`src/rtl/crack_scheduler.sv`:
```
`default_nettype none
// ============================================================================
// crack_scheduler: dispatches ascending keys to a pool of ARC4 crack engines,
// arbitrates the shared ciphertext port and returns the smallest passing key.
// Revision: 1.0
// ============================================================================
module crack_scheduler #(
  parameter int N_ENG = 2,
  parameter int KEY_W = 24
) (
  input  logic               clk,
  input  logic               rst,
  input  logic               en,
  output logic               rdy,
  output logic [KEY_W-1:0]   key,
  output logic               key_valid,
  output logic [N_ENG-1:0]   eng_start,
  output logic [KEY_W-1:0]   eng_key,
  input  logic [N_ENG-1:0]   eng_rdy,
  input  logic [N_ENG-1:0]   eng_done,
  input  logic [N_ENG-1:0]   eng_pass,
  input  logic [N_ENG-1:0]   eng_ct_req,
  input  logic [8*N_ENG-1:0] eng_ct_addr,
  output logic [N_ENG-1:0]   eng_ct_gnt,
  output logic [7:0]         ct_addr
);

  localparam int PW = $clog2(N_ENG);

  typedef enum logic [1:0] {
    IDLE  = 2'd0,
    RUN   = 2'd1,
    DRAIN = 2'd2,
    DONE  = 2'd3
  } state_t;

  state_t           state;
  logic [KEY_W-1:0] next_key;
  logic [KEY_W-1:0] best;
  logic             found;
  logic             exhausted;
  logic [N_ENG-1:0] busy;
  logic [KEY_W-1:0] inflight [N_ENG];
  logic [PW-1:0]    dptr;
  logic [PW-1:0]    aptr;

  // Round-robin pick of the next idle engine, starting at dptr.
  logic [N_ENG-1:0] eligible;
  logic             disp_ok;
  logic [PW-1:0]    disp_idx;

  always_comb begin
    eligible = eng_rdy & ~busy;
    disp_ok  = 1'b0;
    disp_idx = '0;
    for (int k = 0; k < N_ENG; k++) begin
      if (!disp_ok && eligible[dptr + PW'(k)]) begin
        disp_ok  = 1'b1;
        disp_idx = dptr + PW'(k);
      end
    end
  end

  // Completions from busy engines only; simultaneous passes reduce to their minimum key.
  logic [N_ENG-1:0] done_v;
  logic             pass_any;
  logic [KEY_W-1:0] pass_min;

  always_comb begin
    done_v   = eng_done & busy;
    pass_any = 1'b0;
    pass_min = '0;
    for (int i = 0; i < N_ENG; i++) begin
      if (done_v[i] && eng_pass[i] && (!pass_any || inflight[i] < pass_min)) begin
        pass_any = 1'b1;
        pass_min = inflight[i];
      end
    end
  end

  logic             arb_ok;
  logic [PW-1:0]    arb_idx;

  always_comb begin
    arb_ok     = 1'b0;
    arb_idx    = '0;
    eng_ct_gnt = '0;
    ct_addr    = '0;
    for (int k = 0; k < N_ENG; k++) begin
      if (!arb_ok && eng_ct_req[aptr + PW'(k)]) begin
        arb_ok  = 1'b1;
        arb_idx = aptr + PW'(k);
      end
    end
    if (arb_ok) begin
      eng_ct_gnt[arb_idx] = 1'b1;
      ct_addr             = eng_ct_addr[int'(arb_idx)*8 +: 8];
    end
  end

  always_ff @(posedge clk) begin
    if (rst) begin
      state     <= IDLE;
      rdy       <= 1'b1;
      key       <= '0;
      key_valid <= 1'b0;
      eng_start <= '0;
      eng_key   <= '0;
      next_key  <= '0;
      best      <= '0;
      found     <= 1'b0;
      exhausted <= 1'b0;
      busy      <= '0;
      dptr      <= '0;
      aptr      <= '0;
      for (int i = 0; i < N_ENG; i++) inflight[i] <= '0;
    end else begin
      eng_start <= '0;
      if (arb_ok) aptr <= arb_idx + 1'b1;

      if (state != IDLE) begin
        busy <= busy & ~done_v;
        if (pass_any && (!found || pass_min < best)) begin
          best  <= pass_min;
          found <= 1'b1;
        end
      end

      case (state)
        IDLE, DONE: begin
          if (en) begin
            state     <= RUN;
            rdy       <= 1'b0;
            key       <= '0;
            key_valid <= 1'b0;
            next_key  <= '0;
            found     <= 1'b0;
            exhausted <= 1'b0;
            busy      <= '0;
          end
        end
        RUN: begin
          // A pass blocks dispatch on the same edge so no higher key is launched.
          if (pass_any) begin
            state <= DRAIN;
          end else if (disp_ok && !exhausted) begin
            eng_start[disp_idx] <= 1'b1;
            eng_key             <= next_key;
            busy[disp_idx]      <= 1'b1;
            inflight[disp_idx]  <= next_key;
            next_key            <= next_key + 1'b1;
            dptr                <= disp_idx + 1'b1;
            if (&next_key) begin
              exhausted <= 1'b1;
              state     <= DRAIN;
            end
          end
        end
        DRAIN: begin
          if (busy == '0) begin
            state     <= DONE;
            rdy       <= 1'b1;
            key       <= best;
            key_valid <= found;
          end
        end
        default: state <= IDLE;
      endcase
    end
  end

endmodule
`default_nettype wire

```
`config.mk`:
```
export PLATFORM = asap7
export DESIGN_NAME = crack_scheduler
export DESIGN_NICKNAME = d
export VERILOG_FILES = /design/src/rtl/crack_scheduler.sv
export SDC_FILE = /design/constraint.sdc
export NUM_CORES = 1
export LEC_CHECK = 0
export BUFFER_PORTS_ARGS = -buffer_cell BUFx4_ASAP7_75t_R
export CORE_ASPECT_RATIO = 0.9
export CORE_MARGIN = 0.75
export CORE_UTILIZATION = 59
export CORNER = TC
export CTS_CLUSTER_SIZE = 14
export DETAILED_ROUTE_END_ITERATION = 16
export GPL_TIMING_DRIVEN = 0
export PLACE_DENSITY = 0.88
export SLEW_MARGIN = 30
export SYNTH_ARGS = -nofsm -noshare
export SYNTH_HDL_FRONTEND = slang
export SYNTH_SLANG_ARGS = --single-unit
export TNS_END_PERCENT = 100
```
`constraint.sdc`:
```
# times in ps, capacitances in fF
create_clock -name clk -period 799 [get_ports clk]
set_input_delay 0 -clock clk [delete_from_list [all_inputs] [get_ports clk]]
set_output_delay 0 -clock clk [all_outputs]
set_load 10 [all_outputs]
```
==> results.md, run 1 <==
- H-tree levels: 4
- Final min period: 662 ps
- Post-CTS Setup Inserts: 0
- Net Sw Power: 0.178 mW
- Buffers on Ports: 87
- Xor/xnor share of the synthesized area: 0.0129
- Global placer's final weighted congestion: 0.591
- Status: completed
- Syn. warnings: 1
- Slew headroom: 0.681
- Slowest stage cell, crit path: AND5x2
- Clk sink count: 156
- Sequential share of the synthesized area: 0.365
- Number of global-route vias before repair: 8620
- CP max FO: 10
- Sw Share: 0.302
- Residual DRC: 0
- Largest net degree at the start of global routing: 17
- Mapped Area: 125 um2
- Drt first pass iters: 4
- Final setup violation count: 0
- Leakage power: 153 nW
- Adder-cell share of the synthesized area: 0.00527
- Top sig layer: M5
- Chip Width: 16.8 um
- Cts bufs inserted: 17
- Clk pwr share: 0.397
- Post-Syn Area per Cell: 0.128 um2
- Worst skew pair latency: 88 ps
- Boundary Pins: 89
- Syn Nets: 1004
- Cells along the critical path: BUFx6f > INVx3 > BUFx6f > AND3x1 > OA21x2 > INVx1 > OR5x1 > OA211x2 > OAI21x1 > BUFx2 > NAND2x1 > AO21x1 > OA211x2 > AO221x1 > NOR2x1 > AND5x2 > NOR2x2 > BUFx4f > OA211x2
- RSZ-0062 raised after global routing: false
- Sequential power share: 0.423
- Die H: 15.3 um
- Routed vias/inst: 7.94
- Startpoint types: flop
- Dpl cells: 1164
- Setup TNS: 0 ps
- # fillers: 949
- Share of layout cells above drive strength 1: 0.370
- Comb pwr share: 0.181
- Core Area: 206 um2
- Setup slack after layout: 137 ps
- Via count: 9684
- M3 wire len: 1.37 mm
- Placed wire-length estimate: 2.10 mm
- Tot Pwr: 0.589 mW
- CP Capture Type: flop
- Die ar.: 257 um2
- Share of flip-flops with an asynchronous set or reset: 0
- Antenna cells: 0
- Placement Setup Slack: 153 ps
- Yosys reg bits: 156
- Residual overflow from global routing: 0
- Initial Utilization: 0.604
- CP peak stage delay: 54 ps
- VDD IR max: 0.00197 V
- Max Root-Sink Buffers: 2
- Tot GR Track Use: 0.131
- Fmax: 1510 MHz
- Final WL: 2.74 mm
- CTS tree: done
- Prevailing post-synth register cell: DFFHQNx1
- M4 WL post-DR: 311 um
- Syn Inst Count: 977
- Final max-slew violation count: 0
- Final Non-Filler Cells: 1219
- Power density over cell area: 4070 nW/um2
- Clk_skew: 7.29 ps
- Nets: 1133
- Critical Path RT: 877 ps
- Area delta synth->final: 16.2%
- CTS root buf: BUFx4
- Post-synth cell types: 42
- Worst-Margin Slew: 102 ps
- Initial DRC Count: 291
- Cell-internal power: 0.411 mW
- Final Cycle Share: 0.828
- Final hold vios: 0
- Complex-gate fraction of the synthesized area: 0.298
- Clock-pin slew on the worst setup and hold paths: 18 ps
- Number of max-cap violations: 0
- Final Cell Area: 145 um2
- Crit Path Category: flop to flop
- Post-synthesis simple-gate area fraction: 0.220
- First-pass GRT wire length: 4.29 mm
- DR WL/cell: 2.25 um
- Hold Crit Class: input port to flop
- M2 Wirelength: 1.01 mm
- Main combinational cell family by area after synthesis: compound AO/OA/AOI/OAI gates
- Post-DRT Antenna Nets: 0
- Placed standard-cell area: 136 um2
- CP arrival: 739 ps
- CP most frequent cell: OA211x2
- # rows: 50
[cell type report]
cell class	count	area (um2)	area share
clock buffers	20	4.45	0.0307
well taps	100	2.92	0.0201
flip-flops and latches	156	45.5	0.314
clock inverters	12	2.22	0.0153
plain buffers	85	6.66	0.0460
multi-input cells	608	66.8	0.462
repair buffers	110	10.6	0.0729
inverters	128	5.63	0.0389
[stage by stage]
| step | hold slack (ps) | util |
|---|---|---|
| finish | 11.1 | 0.702 |
| global placement | 37.5 | 0.661 |
| detailed placement | 37.7 | 0.661 |
| CTS | 1.92 | 0.701 |
| global route | 9.35 | 0.702 |
| floorplan | 14.7 | - |
[placed cells by master, fill, tap and decap left out, types with 7 or more instances in the layout]
| cell | synthesis | routed |
|---|---|---|
| AOI21x1 | 17 | 17 |
| OA211x2 | 54 | 54 |
| OA21x2 | 35 | 35 |
| AO21x1 | 45 | 45 |
| OAI22x1 | 76 | 76 |
| OR4x1 | 21 | 21 |
| OR3x1 | 57 | 57 |
| AO22x1 | 15 | 15 |
| DFFHQNx1 | 156 | 156 |
| NAND2x1 | 55 | 55 |
| OR2x2 | 7 | 7 |
| AOI211x1 | 9 | 9 |
| BUFx4 | 0 | 88 |
| BUFx2 | 73 | 96 |
| AND4x1 | 16 | 16 |
| NOR2x1 | 16 | 16 |
| INVx1 | 127 | 127 |
| AND2x2 | 54 | 54 |
| AND3x1 | 46 | 46 |
| OA22x2 | 7 | 7 |
| OAI21x1 | 19 | 19 |
| BUFx10 | 0 | 17 |
| XNOR2x2 | 10 | 10 |
[worst paths after layout]
check                                    start             end  slack [ps]  depth (start not counted)
worst max-delay path                   busy[0]        best[22]         137                         19
worst max register to register         busy[0]        best[22]         137                         19
worst min register to register  inflight[1][1]  inflight[1][1]          56                          1
worst min-delay path                eng_rdy[1]  inflight[0][0]          11                          6
[critical path: cells and delay by family (launching register included)]
family / cells / cell delay (ps)
compound gates: 7 / 228
simple gates: 6 / 217
buf+inv: 6 / 143
flops: 1 / 53
[cells in the mapped netlist (5+ instances only)]
cell type / count / area (um2)
DFFHQNx1: 156 / 45.5
INVx1: 127 / 5.55
OAI22x1: 76 / 11.1
BUFx2: 73 / 5.32
OR3x1: 57 / 4.99
NAND2x1: 55 / 4.81
AND2x2: 54 / 4.72
OA211x2: 54 / 6.30
AND3x1: 46 / 4.02
AO21x1: 45 / 3.94
OA21x2: 35 / 3.57
OR4x1: 21 / 2.14
OAI21x1: 19 / 2.22
AOI21x1: 17 / 1.98
AND4x1: 16 / 1.63
NOR2x1: 16 / 1.40
AO22x1: 15 / 1.97
XNOR2x2: 10 / 1.60
AOI211x1: 9 / 1.57
OA22x2: 7 / 1.02
OR2x2: 7 / 0.612
AO221x1: 6 / 0.875
AO32x1: 6 / 0.700
BUFx3: 6 / 0.525
MAJx2: 5 / 0.656
OR5x1: 5 / 0.583
[flip-flops by register name, summed over array words and instances (netlist names)]
name       count
best          24
exhausted      1
eng_key       24
state          2
inflight      48
aptr           1
key           24
busy           2
eng_start      2
found          1
next_key      24
dptr           1
key_valid      1
rdy            1
[cells by family after synthesis]
group,Yosys count
xor+xnor,10
simple gates,293
compound gates,300
flops,156
fa+ha+maj,5
buf+inv,213
[power by group through the flow]
stage                     registers, mW  clock network, mW  logic [mW]
after global placement            0.257                  0       0.103
after detailed placement          0.257                  0       0.104
after CTS                         0.249              0.233       0.106
after global routing              0.249              0.241       0.110
after floorplan                   0.256                  0      0.0811
final                             0.249              0.234       0.106
[routing by layer]
| layer | global-route usage | vias up |
|---|---|---|
| M6 | 0 | 0 |
| M7 | 0 | - |
| M4 | 0.0304 | 55 |
| M3 | 0.270 | 723 |
| M2 | 0.307 | 5194 |
| M5 | 0.0282 | 0 |
| M1 | - | 3712 |
[repair_timing]
item | CTS | global route
resized for setup | 0 | 0
setup endpoints to repair | 0 | 0
hold endpoints to repair | 34 | 1
hold buffers | 22 | 1
No activity file was read; power rests on OpenSTA's default activity.
==> inputs of run 2 (changes only) <==
--- a/config.mk
+++ b/config.mk
@@ -8,12 +8,12 @@
 export BUFFER_PORTS_ARGS = -buffer_cell BUFx4_ASAP7_75t_R
 export CORE_ASPECT_RATIO = 0.9
 export CORE_MARGIN = 0.75
-export CORE_UTILIZATION = 59
+export CORE_UTILIZATION = 54
 export CORNER = TC
 export CTS_CLUSTER_SIZE = 14
 export DETAILED_ROUTE_END_ITERATION = 16
 export GPL_TIMING_DRIVEN = 0
-export PLACE_DENSITY = 0.88
+export PLACE_DENSITY = 0.85
 export SLEW_MARGIN = 30
 export SYNTH_ARGS = -nofsm -noshare
 export SYNTH_HDL_FRONTEND = slang
==> constraint.sdc (replaced) <==
# times in ps, capacitances in fF
create_clock -name clk -period 540 [get_ports clk]
set_input_delay 0 -clock clk [delete_from_list [all_inputs] [get_ports clk]]
set_output_delay 0 -clock clk [all_outputs]
set_load 10 [all_outputs]
==> results.md, run 2 (same netlist as run 1, synthesis figures left out) <==
- Tot Pwr: 0.867 mW (+47%)
- Most common cell after layout, fill and taps aside: DFFHQNx1
- Chip Width: 17.5 um (+4.1%)
- Crit Path Category: flop to flop
- CTS root buf: BUFx4
- M2 Wirelength: 1.09 mm (+7.3%)
- # fillers: 1036 (+9.2%)
- Fin Hold WS: 2.18 ps (-8.91 ps)
- Delay-heaviest family, CP: simple AND/OR/NAND/NOR gates
- Top reg by flops: inflight
- Hold Crit Class: input port to flop
- CTS tree: done
- Cts bufs inserted: 17 (unchanged)
- Antenna cells: 0 (unchanged)
- Final hold vios: 0 (unchanged)
- Area delta synth->final: 20.2%
- Residual DRC: 0 (unchanged)
- Worst hold start: en
- Placed standard-cell area: 137 um2 (+0.61%)
- Hold Crit Depth: 5 (-1)
- Placed wire-length estimate: 2.09 mm (-0.88%)
- Share of layout cells above drive strength 1: 0.399 (+0.0292)
- CP peak stage delay: 64 ps (+10 ps)
- Die ar.: 279 um2 (+8.4%)
- Max Root-Sink Buffers: 2 (unchanged)
- Initial DRC Count: 284 (-2.4%)
- Largest register FFs: 48 (unchanged)
- Routed vias/inst: 7.80 (-1.8%)
- Global placer's final weighted congestion: 0.584 (-1.1%)
- H-tree levels: 4 (unchanged)
- VDD IR max: 0.00350 V (+77%)
- Clk sink count: 156 (unchanged)
- Via count: 9838 (+1.6%)
- Buf/Inv on CP: 4 (-2)
- DR WL/cell: 2.23 um (-0.93%)
- Power density over cell area: 5790 nW/um2 (+42%)
- Slew headroom: 0.692 (+0.0105)
- Setup slack after layout: -105 ps (-242 ps)
- # rows: 53 (+6.0%)
- Worst-Margin Slew: 98.7 ps (-3.36 ps)
- M3 wire len: 1.38 mm (+1.1%)
- Cells along the critical path: BUFx2 > NOR2x1 > AO21x1 > AND5x1 > INVx1 > OR5x1 > OR3x1 > AO31x2 > BUFx6f > AND4x1 > OA211x2 > OR4x1 > AO32x1 > AOI21x1 > AND5x2 > NOR2x2 > BUFx6f > OA211x2
- Final Cell Area: 150 um2 (+3.5%)
- Setup TNS: -2399 ps (-2399 ps)
- Critical Path RT: 618 ps (-259 ps)
- Crit Reg-Reg Startpoint: busy[0]
- Commonest non-fill, non-tap cells in the layout: DFFHQNx1, INVx1, BUFx2
- Hold endpoint: state[1]
- Buffers on Ports: 87 (unchanged)
- Status: complete, but fails checks
- CP arrival: 722 ps (-17 ps)
- CP max FO: 10 (unchanged)
- Core Area: 229 um2 (+11%)
- Final WL: 2.81 mm (+2.5%)
- Drt first pass iters: 4 (unchanged)
- Startpoint types: flop
- Number of max-cap violations: 0 (unchanged)
- Worst Reg-to-Reg Cells: 18 (-1)
- Clock-pin slew on the worst setup and hold paths: 19 ps (about the same)
- Initial Utilization: 0.545 (-0.0592)
- First-pass GRT wire length: 4.36 mm (+1.6%)
- Top sig layer: M5
- Violated checks: negative setup slack
- RSZ-0062 raised after global routing: true
- Final Cycle Share: 1.19 (+0.366)
- Nets: 1169 (+3.2%)
- Largest net degree at the start of global routing: 17 (unchanged)
- Clk_skew: 6.30 ps (-0.990 ps)
- Final min period: 645 ps (-16.9 ps)
- Final setup violation count: 24 (+24)
- Worst skew pair latency: 87 ps (about the same)
- Finished Core Util: 0.655 (-0.0469)
- Critical path launch point: busy[0]
- Post-DRT Antenna Nets: 0 (unchanged)
- R2r setup slk: -105 ps (-242 ps)
- Final max-slew violation count: 0 (unchanged)
- Residual overflow from global routing: 0 (unchanged)
- CP Capture Type: flop
- Fmax: 1550 MHz (+2.6%)
- Boundary Pins: 89 (unchanged)
- Die H: 15.9 um (+4.1%)
- Number of global-route vias before repair: 8673 (+0.61%)
- Leakage power: 166 nW (+8.1%)
- Reg2reg end: best[16]
- Tot GR Track Use: 0.123 (-0.00793)
- M4 WL post-DR: 283 um (-9.0%)
- Slowest stage cell, crit path: DFFHQNx1
run 2: changes by cell type in the layout (fill, tap and decap cells not counted), sizes merged:
| cell | change |
|---|---|
| AO22 | +1 |
| BUF | +37 |
| CKINVDC | -2 |
run 2: timing repair:
item,CTS,global route
endpoints found under the setup margin,27,26
pin swaps,25,10
setup buffers,23,7
hold endpoints to repair,31,0
hold buffers,21,0
gates resized for setup,33,4
gates cloned,8,1
run 2: final cells by class:
class,instances,area [um2],share of cell area
Sequential cell,156,45.5,0.304
Inverter,128,5.67,0.0379
Multi-Input combinational cell,609,68.0,0.454
Timing Repair Buffer,146,13.9,0.0926
Clock buffer,22,4.53,0.0303
Clock inverter,10,1.52,0.0101
Tap cell,106,3.09,0.0206
Buffer,84,7.55,0.0504
run 2: per-layer routing:
metal  up-vias  track usage
M7           -            0
M3         710        0.256
M5           0       0.0232
M2        5261        0.283
M6           0            0
M1        3787            -
M4          80       0.0341
run 2: tightest hold or removal path, delay by kind of cell:
family	cells	cell delay (ps)
buffers and inverters	3	59
AO/OA/AOI/OAI	2	44
run 2: through the flow:
| step | setup WS (ps) | instances |
|---|---|---|
| after CTS | -89.7 | 1254 |
| after global placement | -102 | 1170 |
| final | -105 | 1261 |
| after detailed placement | -105 | 1170 |
| after global routing | -110 | 1261 |
| after floorplan | -52.5 | 977 |
run 2: where the power goes:
part	total, mW	internal [mW]	switching (mW)
Sequential	0.368	0.362	0.00680
Clock	0.335	0.187	0.149
Combinational	0.163	0.0610	0.102
Total	0.867	0.609	0.258
run 2: worst max path at each step:
stage | endpoint | slack (ps) | cells past startpoint
6_report | best[16] | -105 | 18
5_1_grt | best[21] | -110 | 19
3_3_place_gp | best[22] | -102 | 18
4_1_cts | best[11] | -90 | 19
2_1_floorplan | best[22] | -52 | 18
3_5_place_dp | best[22] | -105 | 18
==> inputs of run 3 (changes only) <==
--- a/config.mk
+++ b/config.mk
@@ -10,9 +10,8 @@
 export CORE_MARGIN = 0.75
 export CORE_UTILIZATION = 54
 export CORNER = TC
-export CTS_CLUSTER_SIZE = 14
+export CTS_CLUSTER_DIAMETER = 50
 export DETAILED_ROUTE_END_ITERATION = 16
-export GPL_TIMING_DRIVEN = 0
 export PLACE_DENSITY = 0.85
 export SLEW_MARGIN = 30
 export SYNTH_ARGS = -nofsm -noshare
==> results.md, run 3 (same netlist as run 1, synthesis figures left out) <==
- Slew headroom: 0.534 (-0.157)
- CTS tree: done
- Initial Utilization: 0.545 (unchanged)
- Number of global-route vias before repair: 8931 (+3.0%)
- Final Cycle Share: 1.15 (-0.0465)
- Final hold vios: 0 (unchanged)
- Top reg by flops: inflight
- Fmax: 1610 MHz (+4.1%)
- CTS root buf: BUFx4
- Slowest stage cell, crit path: DFFHQNx1
- Power density over cell area: 5520 nW/um2 (-4.6%)
- Via count: 9963 (+1.3%)
- Final setup violation count: 24 (unchanged)
- VDD IR max: 0.00334 V (-4.4%)
- Multi-input gate area: 67.4 um2 (-0.99%)
- Worst Reg-to-Reg Cells: 18 (unchanged)
- Clk sink count: 156 (unchanged)
- Status: complete, but fails checks
- Reg2reg end: best[12]
- Largest net degree at the start of global routing: 70 (+53)
- Crit Reg-Reg Startpoint: busy[0]
- Hold endpoint: state[0]
- FF/Latch Area: 45.5 um2 (unchanged)
- Global placer's final weighted congestion: 0.584 (about the same)
- Number of max-cap violations: 0 (unchanged)
- Drt first pass iters: 4 (unchanged)
- Residual DRC: 0 (unchanged)
- H-tree levels: 4 (unchanged)
- Cts bufs inserted: 17 (unchanged)
- R2r setup slk: -80 ps (+25 ps)
- Post-DRT Antenna Nets: 0 (unchanged)
- Clock-pin slew on the worst setup and hold paths: 17 ps (about the same)
- Sw Share: 0.302 (+0.00507)
- # rows: 53 (unchanged)
- Final min period: 620 ps (-25.1 ps)
- CP max FO: 13 (+3)
- Cells along the critical path: BUFx6f > NOR2x1 > AO21x1 > AND5x1 > INVx1 > OR5x1 > OR3x2 > AO31x2 > BUFx6f > AND4x1 > OA211x2 > OR4x1 > AO32x1 > AOI21x1 > AND5x2 > BUFx6f > OR3x1 > OA211x2
- Hold Crit Depth: 6 (+1)
- Commonest non-fill, non-tap cells in the layout: DFFHQNx1, BUFx3, INVx1
- Final Non-Filler Cells: 1301 (+3.2%)
- Sequential power share: 0.437 (+0.012)
- Die H: 15.9 um (unchanged)
- Leakage power: 176 nW (+6.0%)
- CP Capture Type: flop
- Final max-slew violation count: 0 (unchanged)
- Net Sw Power: 0.256 mW (-0.78%)
- Area delta synth->final: 22.9%
- Violated checks: negative setup slack
- Finished Core Util: 0.670 (+0.0150)
- First-pass GRT wire length: 4.33 mm (-0.62%)
- Chip Width: 17.5 um (unchanged)
- CP peak stage delay: 71 ps (+7 ps)
- Worst hold start: en
- Tot GR Track Use: 0.120 (-0.00361)
- Residual overflow from global routing: 0 (unchanged)
- RSZ-0062 raised after global routing: true
- Final Cell Area: 153 um2 (+2.3%)
- Clk pwr share: 0.379 (-0.008)
- Die ar.: 279 um2 (unchanged)
- Setup slack after layout: -79.6 ps (+25.1 ps)
- Share of layout cells above drive strength 1: 0.413 (+0.0143)
- Final WL: 2.73 mm (-2.7%)
- Routed vias/inst: 7.66 (-1.8%)
- Buffers on Ports: 88 (+1.1%)
- Dpl cells: 1242 (+6.2%)
- Startpoint types: flop
- CP most frequent cell: BUFx6f
- Worst-Margin Slew: 149 ps (+50.4 ps)
- CP arrival: 690 ps (-32 ps)
- Comb pwr share: 0.184 (-0.004)
- Max Root-Sink Buffers: 2 (unchanged)
- Core Area: 229 um2 (unchanged)
- Boundary Pins: 89 (unchanged)
- Critical Path RT: 611 ps (-7 ps)
- Worst skew pair latency: 86 ps (about the same)
- Initial DRC Count: 266 (-6.3%)
- Antenna cells: 0 (unchanged)
- Clk_skew: 6.11 ps (-0.189 ps)
- Largest register FFs: 48 (unchanged)
- # fillers: 997 (-3.8%)
- Placed wire-length estimate: 2.04 mm (-2.0%)
- Nets: 1209 (+3.4%)
- Placed standard-cell area: 145 um2 (+5.6%)
- Cell-internal power: 0.590 mW (-3.2%)
- DR WL/cell: 2.10 um (-5.7%)
- Crit Path Category: flop to flop
- Hold Crit Class: input port to flop
- Most common cell after layout, fill and taps aside: DFFHQNx1
==> run 3: cell types whose count changed in the layout (fill, tap and decap cells not counted), sizes merged <==
cell     delta
BUF        +39
AND4        +2
CKINVDC     +2
INV         -2
AO22        -1
==> run 3: metal layers <==
layer  share of wire  global-route usage  wire [um]  up-vias
M1                 -                   -          -     3870
M2              0.39               0.293       1070     5348
M3              0.48               0.235       1300      693
M4              0.12              0.0354        336       52
M5             0.010              0.0174         28        0
M6                 0                   0          0        0
M7                 0                   0          0        -
==> run 3: layout make-up <==
cell class / count / share of cell area
clock inverter: 10 / 0.0129
tap: 106 / 0.0202
sequential: 156 / 0.297
clock buffer: 22 / 0.0272
inverter: 128 / 0.0369
multi-input combinational: 610 / 0.440
timing repair buffer: 269 / 0.166
==> run 3: per-stage QoR <==
step	TNS [ps]	setup WS, ps	hold slack [ps]	power, mW
after global placement	-1638	-73.6	39.1	0.531
after global routing	-2059	-90.0	3.14	0.862
after CTS	-1643	-72.9	1.71	0.846
final	-1782	-79.6	4.11	0.846
after floorplan	-1132	-52.5	14.7	0.500
after detailed placement	-1777	-80.8	39.6	0.534
==> run 3: what timing repair did <==
action	in CTS	in global routing
gates resized for setup	4	1
pin swaps	5	5
endpoints found under the hold margin	24	1
cloned	4	0
setup endpoints to repair	24	26
hold buffers	19	1
setup buffers	1	2
==> run 3: worst max-delay path: cells and delay by family (launching register included) <==
family	cells	cell delay, ps
flip-flops	1	71
buffers and inverters	4	93
AND/OR/NAND/NOR	8	272
AO/OA/AOI/OAI	6	164
==> run 3: worst max path at each step <==
stage	startpoint	endpoint	slack (ps)	cells past startpoint
2_1_floorplan	busy[0]	best[22]	-52	18
3_3_place_gp	busy[0]	best[12]	-74	17
3_5_place_dp	busy[0]	best[15]	-81	17
4_1_cts	busy[0]	best[15]	-73	18
5_1_grt	busy[0]	best[12]	-90	18
6_report	busy[0]	best[12]	-80	18
==> run 3: power groups by stage <==
stage / Clock [mW] / Combinational (mW) / Sequential, mW
global route: 0.332 / 0.161 / 0.370
floorplan: 0 / 0.121 / 0.379
CTS: 0.321 / 0.155 / 0.370
global placement: 0 / 0.150 / 0.382
finish: 0.321 / 0.155 / 0.370
detailed placement: 0 / 0.152 / 0.382
